$ cat src/rtl/alu_mc_pkg.sv
// alu_mc_pkg: op codes, FSM state encoding and a log2 helper for the
// multi-cycle ALU.
package alu_mc_pkg;

  localparam logic [3:0] OP_SUB   = 4'b0001;
  localparam logic [3:0] OP_ADD   = 4'b0011;
  localparam logic [3:0] OP_LUI   = 4'b0100;
  localparam logic [3:0] OP_AND   = 4'b0101;
  localparam logic [3:0] OP_OR    = 4'b0110;
  localparam logic [3:0] OP_NOR   = 4'b0111;
  localparam logic [3:0] OP_SLT   = 4'b1000;
  localparam logic [3:0] OP_SLL   = 4'b1001;
  localparam logic [3:0] OP_SRL   = 4'b1010;
  localparam logic [3:0] OP_MULTU = 4'b1011;
  localparam logic [3:0] OP_DIVU  = 4'b1100;

  typedef enum logic [1:0] {
    ST_IDLE = 2'd0,
    ST_RUN  = 2'd1,
    ST_DONE = 2'd2
  } alu_state_e;

  // Ceiling log2; sizes the iteration counter and the shift amount field.
  function automatic int alu_log2(input int w);
    int r;
    r = 0;
    for (int i = 0; i < 31; i++) begin
      if ((1 << i) < w) r = i + 1;
    end
    return r;
  endfunction

endpackage

$ cat src/rtl/alu_mc_iter.sv
// alu_mc_iter: one-bit-per-cycle shift-add multiplier and (when
// ALU_MC_DIV_EN is defined) restoring divider sharing one accumulator.
// mode = 0 multiplies, mode = 1 divides. acc ends as HI / remainder,
// aux ends as LO / quotient. *_nxt expose the value the next step writes
// so the caller can capture the final result on the last step.
module alu_mc_iter
  import alu_mc_pkg::*;
#(
  parameter int DATA_WIDTH = 32
) (
  input  logic                  clk,
  input  logic                  reset,
  input  logic                  load,
  input  logic                  en,
  input  logic                  mode,
  input  logic [DATA_WIDTH-1:0] a,
  input  logic [DATA_WIDTH-1:0] b,
  output logic                  last,
  output logic [DATA_WIDTH-1:0] acc_nxt,
  output logic [DATA_WIDTH-1:0] aux_nxt
);

  localparam int CW = alu_log2(DATA_WIDTH);

  logic [DATA_WIDTH-1:0] acc_q;
  logic [DATA_WIDTH-1:0] aux_q;
  logic [DATA_WIDTH-1:0] opnd_q;
  logic [CW-1:0]         cnt_q;

  logic [DATA_WIDTH:0]   mul_sum;
  logic [DATA_WIDTH-1:0] mul_acc;
  logic [DATA_WIDTH-1:0] mul_aux;

  // Multiply step: add multiplicand when multiplier LSB is set, then shift
  // the {acc, aux} pair right so the product builds up from the LSB.
  assign mul_sum = {1'b0, acc_q} + (aux_q[0] ? {1'b0, opnd_q} : '0);
  assign mul_acc = mul_sum[DATA_WIDTH:1];
  assign mul_aux = {mul_sum[0], aux_q[DATA_WIDTH-1:1]};

`ifdef ALU_MC_DIV_EN
  logic [DATA_WIDTH:0] div_shift;
  logic [DATA_WIDTH:0] div_diff;

  // Divide step: shift next dividend bit into the remainder and subtract
  // the divisor; a zero divisor always "fits", giving all-ones quotient
  // and the dividend as remainder without special casing.
  assign div_shift = {acc_q, aux_q[DATA_WIDTH-1]};
  assign div_diff  = div_shift - {1'b0, opnd_q};

  // Select the step result for the active mode.
  always_comb begin
    acc_nxt = mul_acc;
    aux_nxt = mul_aux;
    if (mode) begin
      if (!div_diff[DATA_WIDTH]) begin
        acc_nxt = div_diff[DATA_WIDTH-1:0];
        aux_nxt = {aux_q[DATA_WIDTH-2:0], 1'b1};
      end else begin
        acc_nxt = div_shift[DATA_WIDTH-1:0];
        aux_nxt = {aux_q[DATA_WIDTH-2:0], 1'b0};
      end
    end
  end
`else
  logic unused_mode;
  assign unused_mode = mode;
  assign acc_nxt     = mul_acc;
  assign aux_nxt     = mul_aux;
`endif

  assign last = (cnt_q == '0);

  // Iteration counter: loads W-1 on accept and counts down once per step.
  always_ff @(posedge clk or negedge reset) begin
    if (!reset) begin
      cnt_q <= '0;
    end else if (load) begin
      cnt_q <= CW'(DATA_WIDTH - 1);
    end else if (en && (cnt_q != '0)) begin
      cnt_q <= cnt_q - CW'(1);
    end
  end

  // Datapath registers: operands latched on accept, stepped while running.
  always_ff @(posedge clk) begin
    if (load) begin
      acc_q  <= '0;
      aux_q  <= a;
      opnd_q <= b;
    end else if (en) begin
      acc_q <= acc_nxt;
      aux_q <= aux_nxt;
    end
  end

endmodule

$ cat src/rtl/alu_mc.sv
// alu_mc: multi-cycle MIPS execute-stage ALU. Single-cycle ops complete in
// one cycle; MULTU (and DIVU when ALU_MC_DIV_EN is defined) iterate for
// DATA_WIDTH cycles behind a start/busy/done handshake. Without
// ALU_MC_DIV_EN, DIVU is treated like an unknown op (result 0).
module alu_mc
  import alu_mc_pkg::*;
#(
  parameter int DATA_WIDTH = 32
) (
  input  logic                  clk,
  input  logic                  reset,
  input  logic                  start_i,
  input  logic [3:0]            alu_operation_i,
  input  logic [DATA_WIDTH-1:0] a_i,
  input  logic [DATA_WIDTH-1:0] b_i,
  output logic                  busy_o,
  output logic                  done_o,
  output logic [DATA_WIDTH-1:0] alu_data_o,
  output logic [DATA_WIDTH-1:0] hi_o,
  output logic                  zero_o
);

  localparam int SW = alu_log2(DATA_WIDTH);

  alu_state_e state_q;
  alu_state_e state_d;

  logic                  accept;
  logic                  op_iter;
  logic                  iter_q;
  logic                  mode_q;
  logic                  it_load;
  logic                  it_en;
  logic                  it_last;
  logic [DATA_WIDTH-1:0] it_acc_nxt;
  logic [DATA_WIDTH-1:0] it_aux_nxt;

  logic signed [DATA_WIDTH-1:0] a_s;
  logic signed [DATA_WIDTH-1:0] b_s;
  logic [DATA_WIDTH-1:0]        sc_res;

  logic [DATA_WIDTH-1:0] alu_data_q;
  logic [DATA_WIDTH-1:0] hi_q;
  logic                  zero_q;

  assign accept = (state_q == ST_IDLE) && start_i;

`ifdef ALU_MC_DIV_EN
  assign op_iter = (alu_operation_i == OP_MULTU) || (alu_operation_i == OP_DIVU);
`else
  assign op_iter = (alu_operation_i == OP_MULTU);
`endif

  assign a_s = a_i;
  assign b_s = b_i;

  // Single-cycle results, evaluated on the live inputs at the accept edge.
  always_comb begin
    sc_res = '0;
    case (alu_operation_i)
      OP_ADD: sc_res = a_i + b_i;
      OP_SUB: sc_res = a_i - b_i;
      OP_LUI: sc_res = {b_i[DATA_WIDTH/2-1:0], {(DATA_WIDTH/2){1'b0}}};
      OP_AND: sc_res = a_i & b_i;
      OP_OR:  sc_res = a_i | b_i;
      OP_NOR: sc_res = ~(a_i | b_i);
      OP_SLT: sc_res = {{(DATA_WIDTH-1){1'b0}}, (a_s < b_s)};
      OP_SLL: sc_res = a_i << b_i[SW-1:0];
      OP_SRL: sc_res = a_i >> b_i[SW-1:0];
      default: sc_res = '0;
    endcase
  end

  // FSM next state plus handshake and iterator controls.
  always_comb begin
    state_d = state_q;
    busy_o  = 1'b0;
    done_o  = 1'b0;
    it_load = accept && op_iter;
    it_en   = 1'b0;
    case (state_q)
      ST_IDLE: begin
        if (start_i) state_d = op_iter ? ST_RUN : ST_DONE;
      end
      ST_RUN: begin
        busy_o = 1'b1;
        it_en  = 1'b1;
        if (it_last) state_d = ST_DONE;
      end
      ST_DONE: begin
        done_o  = 1'b1;
        busy_o  = iter_q;
        state_d = ST_IDLE;
      end
      default: state_d = ST_IDLE;
    endcase
  end

  // State register plus op-type flags latched at accept.
  always_ff @(posedge clk or negedge reset) begin
    if (!reset) begin
      state_q <= ST_IDLE;
      iter_q  <= 1'b0;
      mode_q  <= 1'b0;
    end else begin
      state_q <= state_d;
      if (accept) begin
        iter_q <= op_iter;
        mode_q <= (alu_operation_i == OP_DIVU);
      end
    end
  end

  alu_mc_iter #(
    .DATA_WIDTH(DATA_WIDTH)
  ) u_iter (
    .clk     (clk),
    .reset   (reset),
    .load    (it_load),
    .en      (it_en),
    .mode    (mode_q),
    .a       (a_i),
    .b       (b_i),
    .last    (it_last),
    .acc_nxt (it_acc_nxt),
    .aux_nxt (it_aux_nxt)
  );

  // Result registers: written on a single-cycle accept or on the final
  // iteration step, held otherwise.
  always_ff @(posedge clk or negedge reset) begin
    if (!reset) begin
      alu_data_q <= '0;
      hi_q       <= '0;
      zero_q     <= 1'b1;
    end else if (accept && !op_iter) begin
      alu_data_q <= sc_res;
      hi_q       <= '0;
      zero_q     <= (sc_res == '0);
    end else if ((state_q == ST_RUN) && it_last) begin
      alu_data_q <= it_aux_nxt;
      hi_q       <= it_acc_nxt;
      zero_q     <= (it_aux_nxt == '0);
    end
  end

  assign alu_data_o = alu_data_q;
  assign hi_o       = hi_q;
  assign zero_o     = zero_q;

endmodule

$ cat config.mk
export PLATFORM = ihp-sg13g2
export DESIGN_NAME = alu_mc
export DESIGN_NICKNAME = d
export VERILOG_FILES = /design/src/rtl/alu_mc_pkg.sv /design/src/rtl/alu_mc_iter.sv /design/src/rtl/alu_mc.sv
export SDC_FILE = /design/constraint.sdc
export NUM_CORES = 1
export LEC_CHECK = 0
export BUFFER_PORTS_ARGS = -buffer_cell sg13g2_buf_4
export CORE_MARGIN = 20
export CORE_UTILIZATION = 55
export CTS_BUF_LIST = sg13g2_buf_8 sg13g2_buf_16
export DETAILED_ROUTE_END_ITERATION = 8
export MAX_ROUTING_LAYER = Metal4
export PLACE_DENSITY_LB_ADDON = 0.3
export SLEW_MARGIN = 0
export SYNTH_ARGS = -nofsm -noshare
export SYNTH_HDL_FRONTEND = slang
export SYNTH_SLANG_ARGS = --single-unit
$ cat constraint.sdc
create_clock -name clk -period 3.9 [get_ports clk]
set_input_delay 0.78 -clock clk [delete_from_list [all_inputs] [get_ports clk]]
set_output_delay 0.78 -clock clk [all_outputs]
set_load 0.02 [all_outputs]
Word level (Yosys, flattened, before mapping)
Cells that the tools add are included.
- output and inout port bits: 67
- register bits: 169
- word-level logic and storage cells: 67
- $lt $le $gt $ge: 1
- mux-type cells: 19
- shifts and indexed selects: 2
- add/subtract/negate cells: 4
- bitwise gates (word level): 3
- reduce and logical (&&, ||, !) cells: 15
- eq/ne operators: 14
- operators by type and width (operator ; count):
    $pmux W32 S9 ; 1
    $mux W32 ; 7
    $logic_not A32 Y1 ; 2
    $add A32 B33 Y33 ; 1
    $add A32 B32 Y32 ; 1
    $and A32 B32 Y32 ; 1
    $lt A32 B32 Y1 ; 1
    $not A32 Y32 ; 1
    $or A32 B32 Y32 ; 1
    $shl A32 B5 Y32 ; 1
    $shr A32 B5 Y32 ; 1
    $sub A32 B32 Y32 ; 1
    $eq A4 B3 Y1 const B ; 4
    $eq A4 B4 Y1 const B ; 4
    $mux W5 ; 2
    $mux W2 ; 3
    $reduce_bool A2 Y1 ; 3
    $logic_and A1 B1 Y1 ; 5
    $logic_not A5 Y1 ; 1
    $reduce_bool A5 Y1 ; 1
    $sub A5 B1 Y5 const B ; 1
    $eq A4 B1 Y1 const B ; 1
    $eq A4 B2 Y1 const B ; 1
    $mux W1 ; 4
    other kinds (8) ; 9

Depth between registers and ports, before layout
Gate-level depths: netlist of the first run.
- depth after elaboration: 5
- mapped depth: 23

Modules after synthesis
A second synthesis of the first run with hierarchy kept.
- cells, all modules: 2848
- area total of the unflattened synthesis: 35044.1 sq um
- modules (own cells, without submodules) (module ; area an instance (sq um) ; times used ; cells an instance):
    alu_mc ; 20754.9 ; 1 ; 1781
    alu_mc_iter ; 14289.2 ; 1 ; 1067

Worst setup path after synthesis of the first run
No wires, ideal clock.
- path kind: input to register
- from: input port b_i[0]
- to: register zero_q, in the netlist zero_o
- path slack: 0.616 ns
- data arrival time: 3.150 ns
- buffers on the path: 4
- stages: 18
- required time: 3.767 ns
- cell sequence: buf_8 buf_2 buf_2 buf_2 mux4_1 mux2_1 a221oi_1 o21ai_1 a221oi_1 and4_1 nand4_1 nor4_1 nand3_1 nor4_1 and4_1 nand4_1 nor4_1 a22oi_1
- word-level cells in the longest chain between the ends: 5
- RTL lines (item ; RTL line ; RTL):
    start: declaration ; alu_mc.sv:15 ; input logic [DATA_WIDTH-1:0] b_i,
    branches (longest 2 deep; another with $sub A32 B32 Y32) ; -- ;
    $pmux W32 S9 (*) ; alu_mc.sv:60 ; case (alu_operation_i)
    $logic_not A32 Y1 (*) ; alu_mc.sv:139 ; zero_q <= (sc_res == '0);
    $mux W1 (*) ; alu_mc.sv:136 ; end else if (accept && !op_iter) begin
    end signal: assignment ; alu_mc.sv:139 ;
    end signal: assignment ; alu_mc.sv:143 ; zero_q <= (it_aux_nxt == '0);
    end: declaration ; alu_mc.sv:44 ; logic zero_q;
Every way passes the cells marked *.
A chain may end at the register's enable or synchronous reset.

Final worst setup path of the first run
Ends and elaborated chain as after synthesis.

==> flow_summary.yaml, run 1 <==
floorplan:
  dieArea_um2: 82000
  initial_utilization: 0.561
  tap_cells: 0
  core_um2: 59600
  rows: 64
  ios: 138
  chipHeight_um: 286
  dieWidth_um: 286
sta:
  worstMarginPinSlew_ns: 0.669
  postLayoutSetupSlackWorst_ns: 0.302
  hold_viol: 0
  fin_crit_sh: 0.922
  setup_viol: 0
  clock.fmax_mhz: 278
  fin_crit_ns: 3.60
  clock_skew_ns: 0.0110
  drv_fanout: 1
  totalNegativeSetupSlack_ns: 0
  maxSlewViolCount: 0
  slew_headroom: 0.733
  rsz0062_at_grt: "false"
synth:
  synth_seq_cells: 169
  yosys_warnings: 1
  synth_comb_area_leader: "simple AND/OR/NAND/NOR gates"
  ys_seq_area_frac: 0.248
  synth_area_per_cell_um2: 12.6
  ys_types: 36
  yosys.area.top_type_share: 0.248
  synth_area_leaders: "dfrbpq_1, o21ai_1, nand2_1"
  synthTopCellsByCount: "o21ai_1, nand2_1, buf_1, nor2_1, dfrbpq_1"
  synthSimpleGateAreaFrac: 0.253
  synth_top_cell_by_area: "dfrbpq_1"
  ys.flop_type: "dfrbpq_1"
  synthCells: 2658
  synth_most_common_cell: "o21ai_1"
  synth_xor_area_frac: 0.0469
  synth_compound_area_frac: 0.228
  synth.mux.area_fraction: 0.110
  netlist_area_um2: 33400
finish:
  final_area_um2: 36700
  regArea_um2: 8280
  fin_nets: 2954
  n_fill_cell: 3244
  layout-drive-gt1-share: 0.0740
  area_growth_pct: 10.0
  multi_input_area_um2: 21300
  diodes: 0
  fin_cells: 2890
clocking:
  cts_buffers: 49
  hold_buffers: 0
  cts_resized: 0
  cts.path.max_buffers: 3
  path_clk_slew_ns: 0.03
  cts_tree: "built"
  cts-root-buf: "buf_8"
  clock_sinks: 169
  cts_setup_buffers: 0
  htree_levels: 5
  clkLatencyLatePin_ns: 0.38
drt:
  dr.pass1.iters: 6
  routed_wl_um: 93900
  drtIter0Drc: 2179
  wire_per_inst_um: 32.5
  via_count: 21100
  drc_errors: 0
  ant_nets: 0
  vias_per_cell: 7.31
place:
  hpwl_um: 77600
  place_ws_ns: -0.0269
  routabilityCongestion: 0.788
  dpl_cell_area_um2: 35200
  port_buffers: 137
  dpl.cell_count: 2832
critical_path:
  cp_max_fo: 8
  cp.arrival_ns: 3.84
  path_class: "input pin to flip-flop"
  worstPathRequired_ns: 4.14
  crit_path_start_kind: "input pin"
  cp-end-kind: "flip-flop"
grt:
  track_usage: 0.202
  antenna_found_initial: 0
  grt_max_degree: 17
  grt_pass1_vias: 19500
  overflow: 0
  grt_pass1_wl_um: 140000
pwr:
  leakagePower_uw: 1.63
  ir_worst_vdd_mv: 16.5
  powerDensity_nw_per_um2: 201
hold_path:
  hold_class: "flip-flop to flip-flop"
run_status:
  outcome: "finished, violations left"
  violations: "fanout limit"
run:
  maxCapViolCount: 0
-- critical path, stage by stage --
cell and delay [ns]:
buf_4 0.07, buf_4 0.11, buf_8 0.10, buf_2 0.15
buf_1 0.21, mux4_1 0.31, mux2_1 0.17, mux2_1 0.20
a22oi_1 0.11, nand2_1 0.09, a221oi_1 0.17, nand4_1 0.14
nor4_1 0.30, nand3_1 0.14, nor4_1 0.14, and4_1 0.23
nand4_1 0.13, nor4_1 0.17, a22oi_1 0.09
-- sequential cells by signal, summed over array words and instances, names as in the netlist --
signal and flops:
u_iter.cnt_q 5, iter_q 1, u_iter.acc_q 32, alu_data_o 32, zero_o 1, u_iter.opnd_q 32, state_q 2, hi_o 32
u_iter.aux_q 32
-- final cells by class --
class / instances / share of cell area
Clock buffer: 49 / 0.0409
Clock inverter: 9 / 0.00133
Inverter: 125 / 0.0186
Multi-Input combinational cell: 2005 / 0.580
Sequential cell: 169 / 0.225
Tie cell: 96 / 0.0190
Timing Repair Buffer: 437 / 0.115
-- report_power, final --
| group | switching [uW] | internal [uW] |
|---|---|---|
| Sequential | 372 | 2970 |
| Combinational | 1360 | 883 |
| Clock | 584 | 1220 |
| Total | 2310 | 5070 |
-- logic make-up after synthesis --
group	count (synthesis)
simple gates	984
xor+xnor	108
buf+inv	483
mux	160
flops	169
compound gates	753
other cells	1
-- final timing paths --
path / depth (start not counted) / start / end / slack (ns)
worst max register to register: 18 / u_iter.aux_q[0] / u_iter.acc_q[31] / 0.43
min in group asynchronous: 1 / reset / hi_o[4] / 0.63
max in group asynchronous: 4 / reset / alu_data_o[21] / 2.43
worst max-delay path: 19 / b_i[0] / zero_o / 0.30
worst min-delay path: 2 / hi_o[11] / hi_o[11] / 0.29
worst min register to register: 2 / hi_o[11] / hi_o[11] / 0.29
-- stage by stage --
stage                     power (uW)   util  hold WS (ns)
after global routing            7710  0.617         0.295
after floorplan                 4950      -         0.273
after detailed placement        5520  0.591         0.280
after CTS                       7340  0.617         0.289
final                           7390  0.617         0.287
after global placement          5450  0.591         0.275
-- per-layer routing --
metal,vias up,wire [um],global-route usage,part of all wire
Metal2,9763,42100,0.359,0.45
Metal4,0,10700,0.0165,0.11
Metal1,9800,-,-,-
Metal5,-,0,-,0
Metal3,1554,41100,0.224,0.44
-- placed cells by master, fill, tap and decap left out, types with 5 or more instances in the layout --
cell      synthesis  routed
and4_1           10      10
dfrbpq_1        169     169
a22oi_1         146     146
mux2_1          121     121
or4_1             7       7
tiehi             1      96
nor2_1          176     176
and2_1           65      65
buf_2            63      11
nor2b_1          38      38
buf_1           254     287
a21oi_2           5       5
a221oi_1         61      61
mux4_1           39      39
buf_4            31     138
nand3b_1         15      15
a21oi_1         142     142
nand4_1          39      39
buf_16            0      16
or3_1            13      13
nor4_1           24      24
xnor2_1          65      65
xor2_1           43      43
a21o_1           47      47
or2_1            22      22
inv_1           123     132
nand2_1         318     318
buf_8            10      34
nand2b_1         59      59
o21ai_1         352     352
and3_1           15      15
nand3_1          98      98
nor3_1           77      77
(Power assumes the default switching activity.)
==> inputs of run 2 (changes only) <==
REMOVE_ABC_BUFFERS = 1   (was default)
==> flow_summary.yaml, run 2 (synthesis gave the netlist of run 1 again) <==
run_status:
  outcome: "finished, violations left"
  violations: "fanout limit"
grt:
  grt_pass1_wl_um: 139000
  grt.busiest_layer: "Metal2"
  antenna_found_initial: 0
  grt_pass1_vias: 19800
  track_usage: 0.200
  use_metal3: 0.235
  overflow: 0
  metal2_usage: 0.340
  grt_max_degree: 17
  use_metal4: 0.0152
clocking:
  clkLatencyLatePin_ns: 0.38
  path_clk_slew_ns: 0.03
  cts_setup_buffers: 0
  htree_levels: 5
  clock_sinks: 169
  cts_buffers: 49
  cts.path.max_buffers: 3
  cts_tree: "built"
  cts-root-buf: "buf_8"
critical_path:
  crit_path_start_kind: "input pin"
  cp.arrival_ns: 4.06
  path_cells: "buf_4 > buf_2 > buf_2 > buf_1 > buf_2 > buf_1 > a21oi_1 > mux2_1 > mux2_1 > mux2_1 > a22oi_1 > nand2_1 > a221oi_1 > nand4_1 > nor4_1 > nand3_1 > buf_4 > nor4_1 > and4_1 > nand4_1 > nor4_1 > a22oi_1"
  path_class: "input pin to flip-flop"
  worstPathRequired_ns: 4.15
  cp-end-kind: "flip-flop"
  cp_max_fo: 8
  cpPeakStageDelay_ns: 0.24
  cp_slowest_cell: "nor4_1"
run:
  maxCapViolCount: 0
drt:
  wire_per_inst_um: 32.1
  drtIter0Drc: 2117
  routed_wl_um: 93600
  vias_per_cell: 7.23
  dr.pass1.iters: 5
  drc_errors: 0
  ant_nets: 0
  via_count: 21100
sta:
  fin_crit_sh: 0.976
  postLayoutSetupSlackWorst_ns: 0.0940
  clock.fmax_mhz: 263
  clock_skew_ns: 0.0127
  fin_crit_ns: 3.81
  setup_viol: 0
  maxSlewViolCount: 0
  worstMarginPinSlew_ns: 0.536
  slew_headroom: 0.786
  rsz0062_at_grt: "false"
  drv_fanout: 1
  hold_viol: 0
finish:
  final_common_cell: "o21ai_1"
  regArea_um2: 8280
  layout-drive-gt1-share: 0.0752
  n_fill_cell: 3228
  fin_nets: 2975
  final_cell_mix: "o21ai_1, nand2_1, buf_1, nor2_1, dfrbpq_1"
  area_growth_pct: 10.6
  multi_input_area_um2: 21300
  fin_cells: 2911
  diodes: 0
place:
  routabilityCongestion: 0.816
  port_buffers: 137
  place_ws_ns: -0.179
  dpl.cell_count: 2853
  hpwl_um: 77500
floorplan:
  initial_utilization: 0.561
  rows: 64
  core_um2: 59600
  chipHeight_um: 286
  dieArea_um2: 82000
  tap_cells: 0
  dieWidth_um: 286
  ios: 138
pwr:
  p_clk_frac: 0.247
  p_int_uw: 5080
  sequentialPowerShare: 0.452
  netSwitchingPower_uw: 2320
  powerDensity_nw_per_um2: 200
  leakagePower_uw: 1.62
  total_power_uw: 7400
  ir_worst_vdd_mv: 12.9
  p_sw_frac: 0.313
  pwr-share-comb: 0.301
hold_path:
  hold_class: "flip-flop to flip-flop"
run 2: cell types whose count changed in the layout (fill, tap and decap cells not counted):
cell   previous run  this run
buf_8            34        36
buf_1           287       303
buf_2            11        14
run 2: final cells by class:
class                           count  area share
Timing Repair Buffer              458       0.119
Multi-Input combinational cell   2005       0.577
Clock buffer                       49      0.0407
Sequential cell                   169       0.224
Inverter                          125      0.0185
Tie cell                           96      0.0189
Clock inverter                      9     0.00133
run 2: what timing repair did:
item                                    4_1_cts  5_1_grt
gates resized for setup                       0        1
endpoints found under the setup margin        0        1
hold buffers                                  0        0
run 2: layer usage:
layer / up-vias / share of wire / wire, um
Metal1: 9823 / - / -
Metal2: 9788 / 0.44 / 41300
Metal3: 1442 / 0.45 / 42400
Metal4: 0 / 0.11 / 9850
Metal5: - / 0 / 0
run 2: path summary, 6_finish.rpt:
path / startpoint / endpoint / slack, ns / cells after the start
min in group asynchronous: reset / alu_data_o[20] / 0.64 / 1
max in group asynchronous: reset / alu_data_o[1] / 2.44 / 4
setup / recovery: b_i[0] / zero_o / 0.09 / 22
setup reg to reg: u_iter.aux_q[0] / u_iter.acc_q[31] / 0.49 / 18
hold reg to reg: hi_o[20] / hi_o[20] / 0.29 / 2
hold / removal: hi_o[20] / hi_o[20] / 0.29 / 2
run 2: per-stage QoR:
stage,hold slack [ns],TNS (ns),util,area [um2]
4_1_cts,0.290,0,0.620,36900
2_1_floorplan,0.273,-86.16,-,31000
5_1_grt,0.300,0,0.620,36900
6_report,0.286,0,0.620,36900
3_3_place_gp,0.276,-0.0816,0.594,35400
3_5_place_dp,0.282,-0.179,0.594,35400
run 2: worst max-delay path: cells and delay by family:
| family | cells | cell delay [ns] |
|---|---|---|
| compound gates | 4 | 0.47 |
| buf+inv | 7 | 0.98 |
| mux | 3 | 0.49 |
| simple gates | 8 | 1.34 |
run 2: power groups by stage:
stage	Combinational (uW)	Clock (uW)	Sequential, uW
3_3_place_gp	2090	0	3340
3_5_place_dp	2160	0	3360
5_1_grt	2400	1910	3390
2_1_floorplan	1350	0	3300
6_report	2230	1830	3350
4_1_cts	2170	1830	3340
==> inputs of run 3 (changes only) <==
clock period = 4.5 ns   (was 3.9 ns; I/O delays follow)
==> flow_summary.yaml, run 3 (synthesis gave the netlist of run 1 again) <==
grt:
  metal2_usage: 0.339
  grt.busiest_layer: "Metal2"
  grt_pass1_vias: 19500
  use_metal3: 0.233
  grt_pass1_wl_um: 139000
  antenna_found_initial: 0
  overflow: 0
  use_metal4: 0.0182
  grt_max_degree: 17
  track_usage: 0.200
clocking:
  cts-root-buf: "buf_8"
  clkLatencyLatePin_ns: 0.41
  htree_levels: 5
  path_clk_slew_ns: 0.03
  cts_tree: "built"
  cts.path.max_buffers: 3
  cts_buffers: 49
  hold_buffers: 0
  cts_setup_buffers: 0
  clock_sinks: 169
  cts_resized: 0
critical_path:
  worstPathRequired_ns: 4.77
  cp-end-kind: "flip-flop"
  cp.arrival_ns: 4.26
  path_class: "input pin to flip-flop"
  cp_max_fo: 7
  crit_path_start_kind: "input pin"
drt:
  ant_nets: 0
  drc_errors: 0
  wire_per_inst_um: 32.6
  vias_per_cell: 7.32
  routedLengthmetal2_um: 40100
  dr.pass1.iters: 5
  routed_wl_um: 93000
  wl_metal4_um: 10700
  drtIter0Drc: 1920
  via_count: 20900
  wl_metal3_um: 42100
finish:
  utilization: 0.612
  fin_cells: 2852
  diodes: 0
  area_growth_pct: 9.09
  n_fill_cell: 3310
  final_cell_mix: "o21ai_1, nand2_1, buf_1, nor2_1, dfrbpq_1"
  fin_nets: 2916
  multi_input_area_um2: 21300
  final_common_cell: "o21ai_1"
  regArea_um2: 8280
  layout-drive-gt1-share: 0.0715
sta:
  fin_crit_ns: 3.98
  maxSlewViolCount: 0
  fin_crit_sh: 0.885
  clock.fmax_mhz: 251
  rsz0062_at_grt: "false"
  postLayoutSetupSlackWorst_ns: 0.517
  drv_fanout: 1
  worstMarginPinSlew_ns: 0.581
  hold_viol: 0
  slew_headroom: 0.768
  clock_skew_ns: 0.0398
  setup_viol: 0
place:
  dpl.cell_count: 2794
  place_ws_ns: 0.249
  port_buffers: 137
  hpwl_um: 76900
  routabilityCongestion: 0.784
floorplan:
  dieArea_um2: 82000
  core_um2: 59600
  ios: 138
  rows: 64
  tap_cells: 0
  initial_utilization: 0.561
  chipHeight_um: 286
  dieWidth_um: 286
run_status:
  violations: "fanout limit"
  outcome: "finished, violations left"
hold_path:
  hold_class: "flip-flop to flip-flop"
pwr:
  ir_worst_vdd_mv: 7.43
  leakagePower_uw: 1.64
  powerDensity_nw_per_um2: 175
run:
  maxCapViolCount: 0
run 3: cell types whose count changed in the layout (fill, tap and decap cells not counted), sizes merged:
| cell | previous run | this run |
|---|---|---|
| buf | 507 | 448 |
run 3: power by group:
| group | internal [uW] | switching [uW] |
|---|---|---|
| Clock | 1060 | 518 |
| Sequential | 2570 | 322 |
| Combinational | 756 | 1150 |
| Total | 4390 | 1990 |
run 3: routing by layer:
layer   part of all wire  vias up
Metal2              0.43     9658
Metal5                 0        -
Metal4              0.12        0
Metal3              0.45     1500
Metal1                 -     9706
run 3: final cells by class:
type	instances	share of cell area
Sequential cell	169	0.227
Tie cell	96	0.0191
Clock inverter	9	0.00134
Multi-Input combinational cell	2005	0.585
Timing Repair Buffer	399	0.107
Clock buffer	49	0.0413
Inverter	125	0.0188
run 3: path summary, 6_finish.rpt:
path | from | cells past startpoint | to | slack (ns)
worst max-delay path | b_i[0] | 18 | zero_o | 0.52
worst min-delay path | hi_o[15] | 2 | hi_o[15] | 0.28
worst max register to register | u_iter.aux_q[0] | 18 | u_iter.acc_q[31] | 1.06
worst min register to register | hi_o[15] | 2 | hi_o[15] | 0.28
max in group asynchronous | reset | 5 | alu_data_o[7] | 2.70
min in group asynchronous | reset | 1 | hi_o[13] | 0.73
run 3: per-stage QoR:
stage	instance area (um2)	TNS, ns	power [uW]	hold slack [ns]
global route	36400	0	6670	0.302
finish	36400	0	6380	0.285
detailed placement	34900	0	4760	0.281
CTS	36400	0	6340	0.289
floorplan	31000	-48.24	4020	0.273
global placement	34900	0	4680	0.275
run 3: worst max-delay path: stages:
cell,delay (ns)
buf_4,0.08
buf_1,0.15
a21o_1,0.16
nor2b_1,0.10
or3_1,0.19
a21oi_1,0.14
a21oi_1,0.10
a221oi_1,0.50
a21oi_2,0.22
and3_1,0.19
a221oi_1,0.38
or4_1,0.20
nand4_1,0.16
nor4_1,0.19
and4_1,0.20
nand4_1,0.13
nor4_1,0.18
a22oi_1,0.09
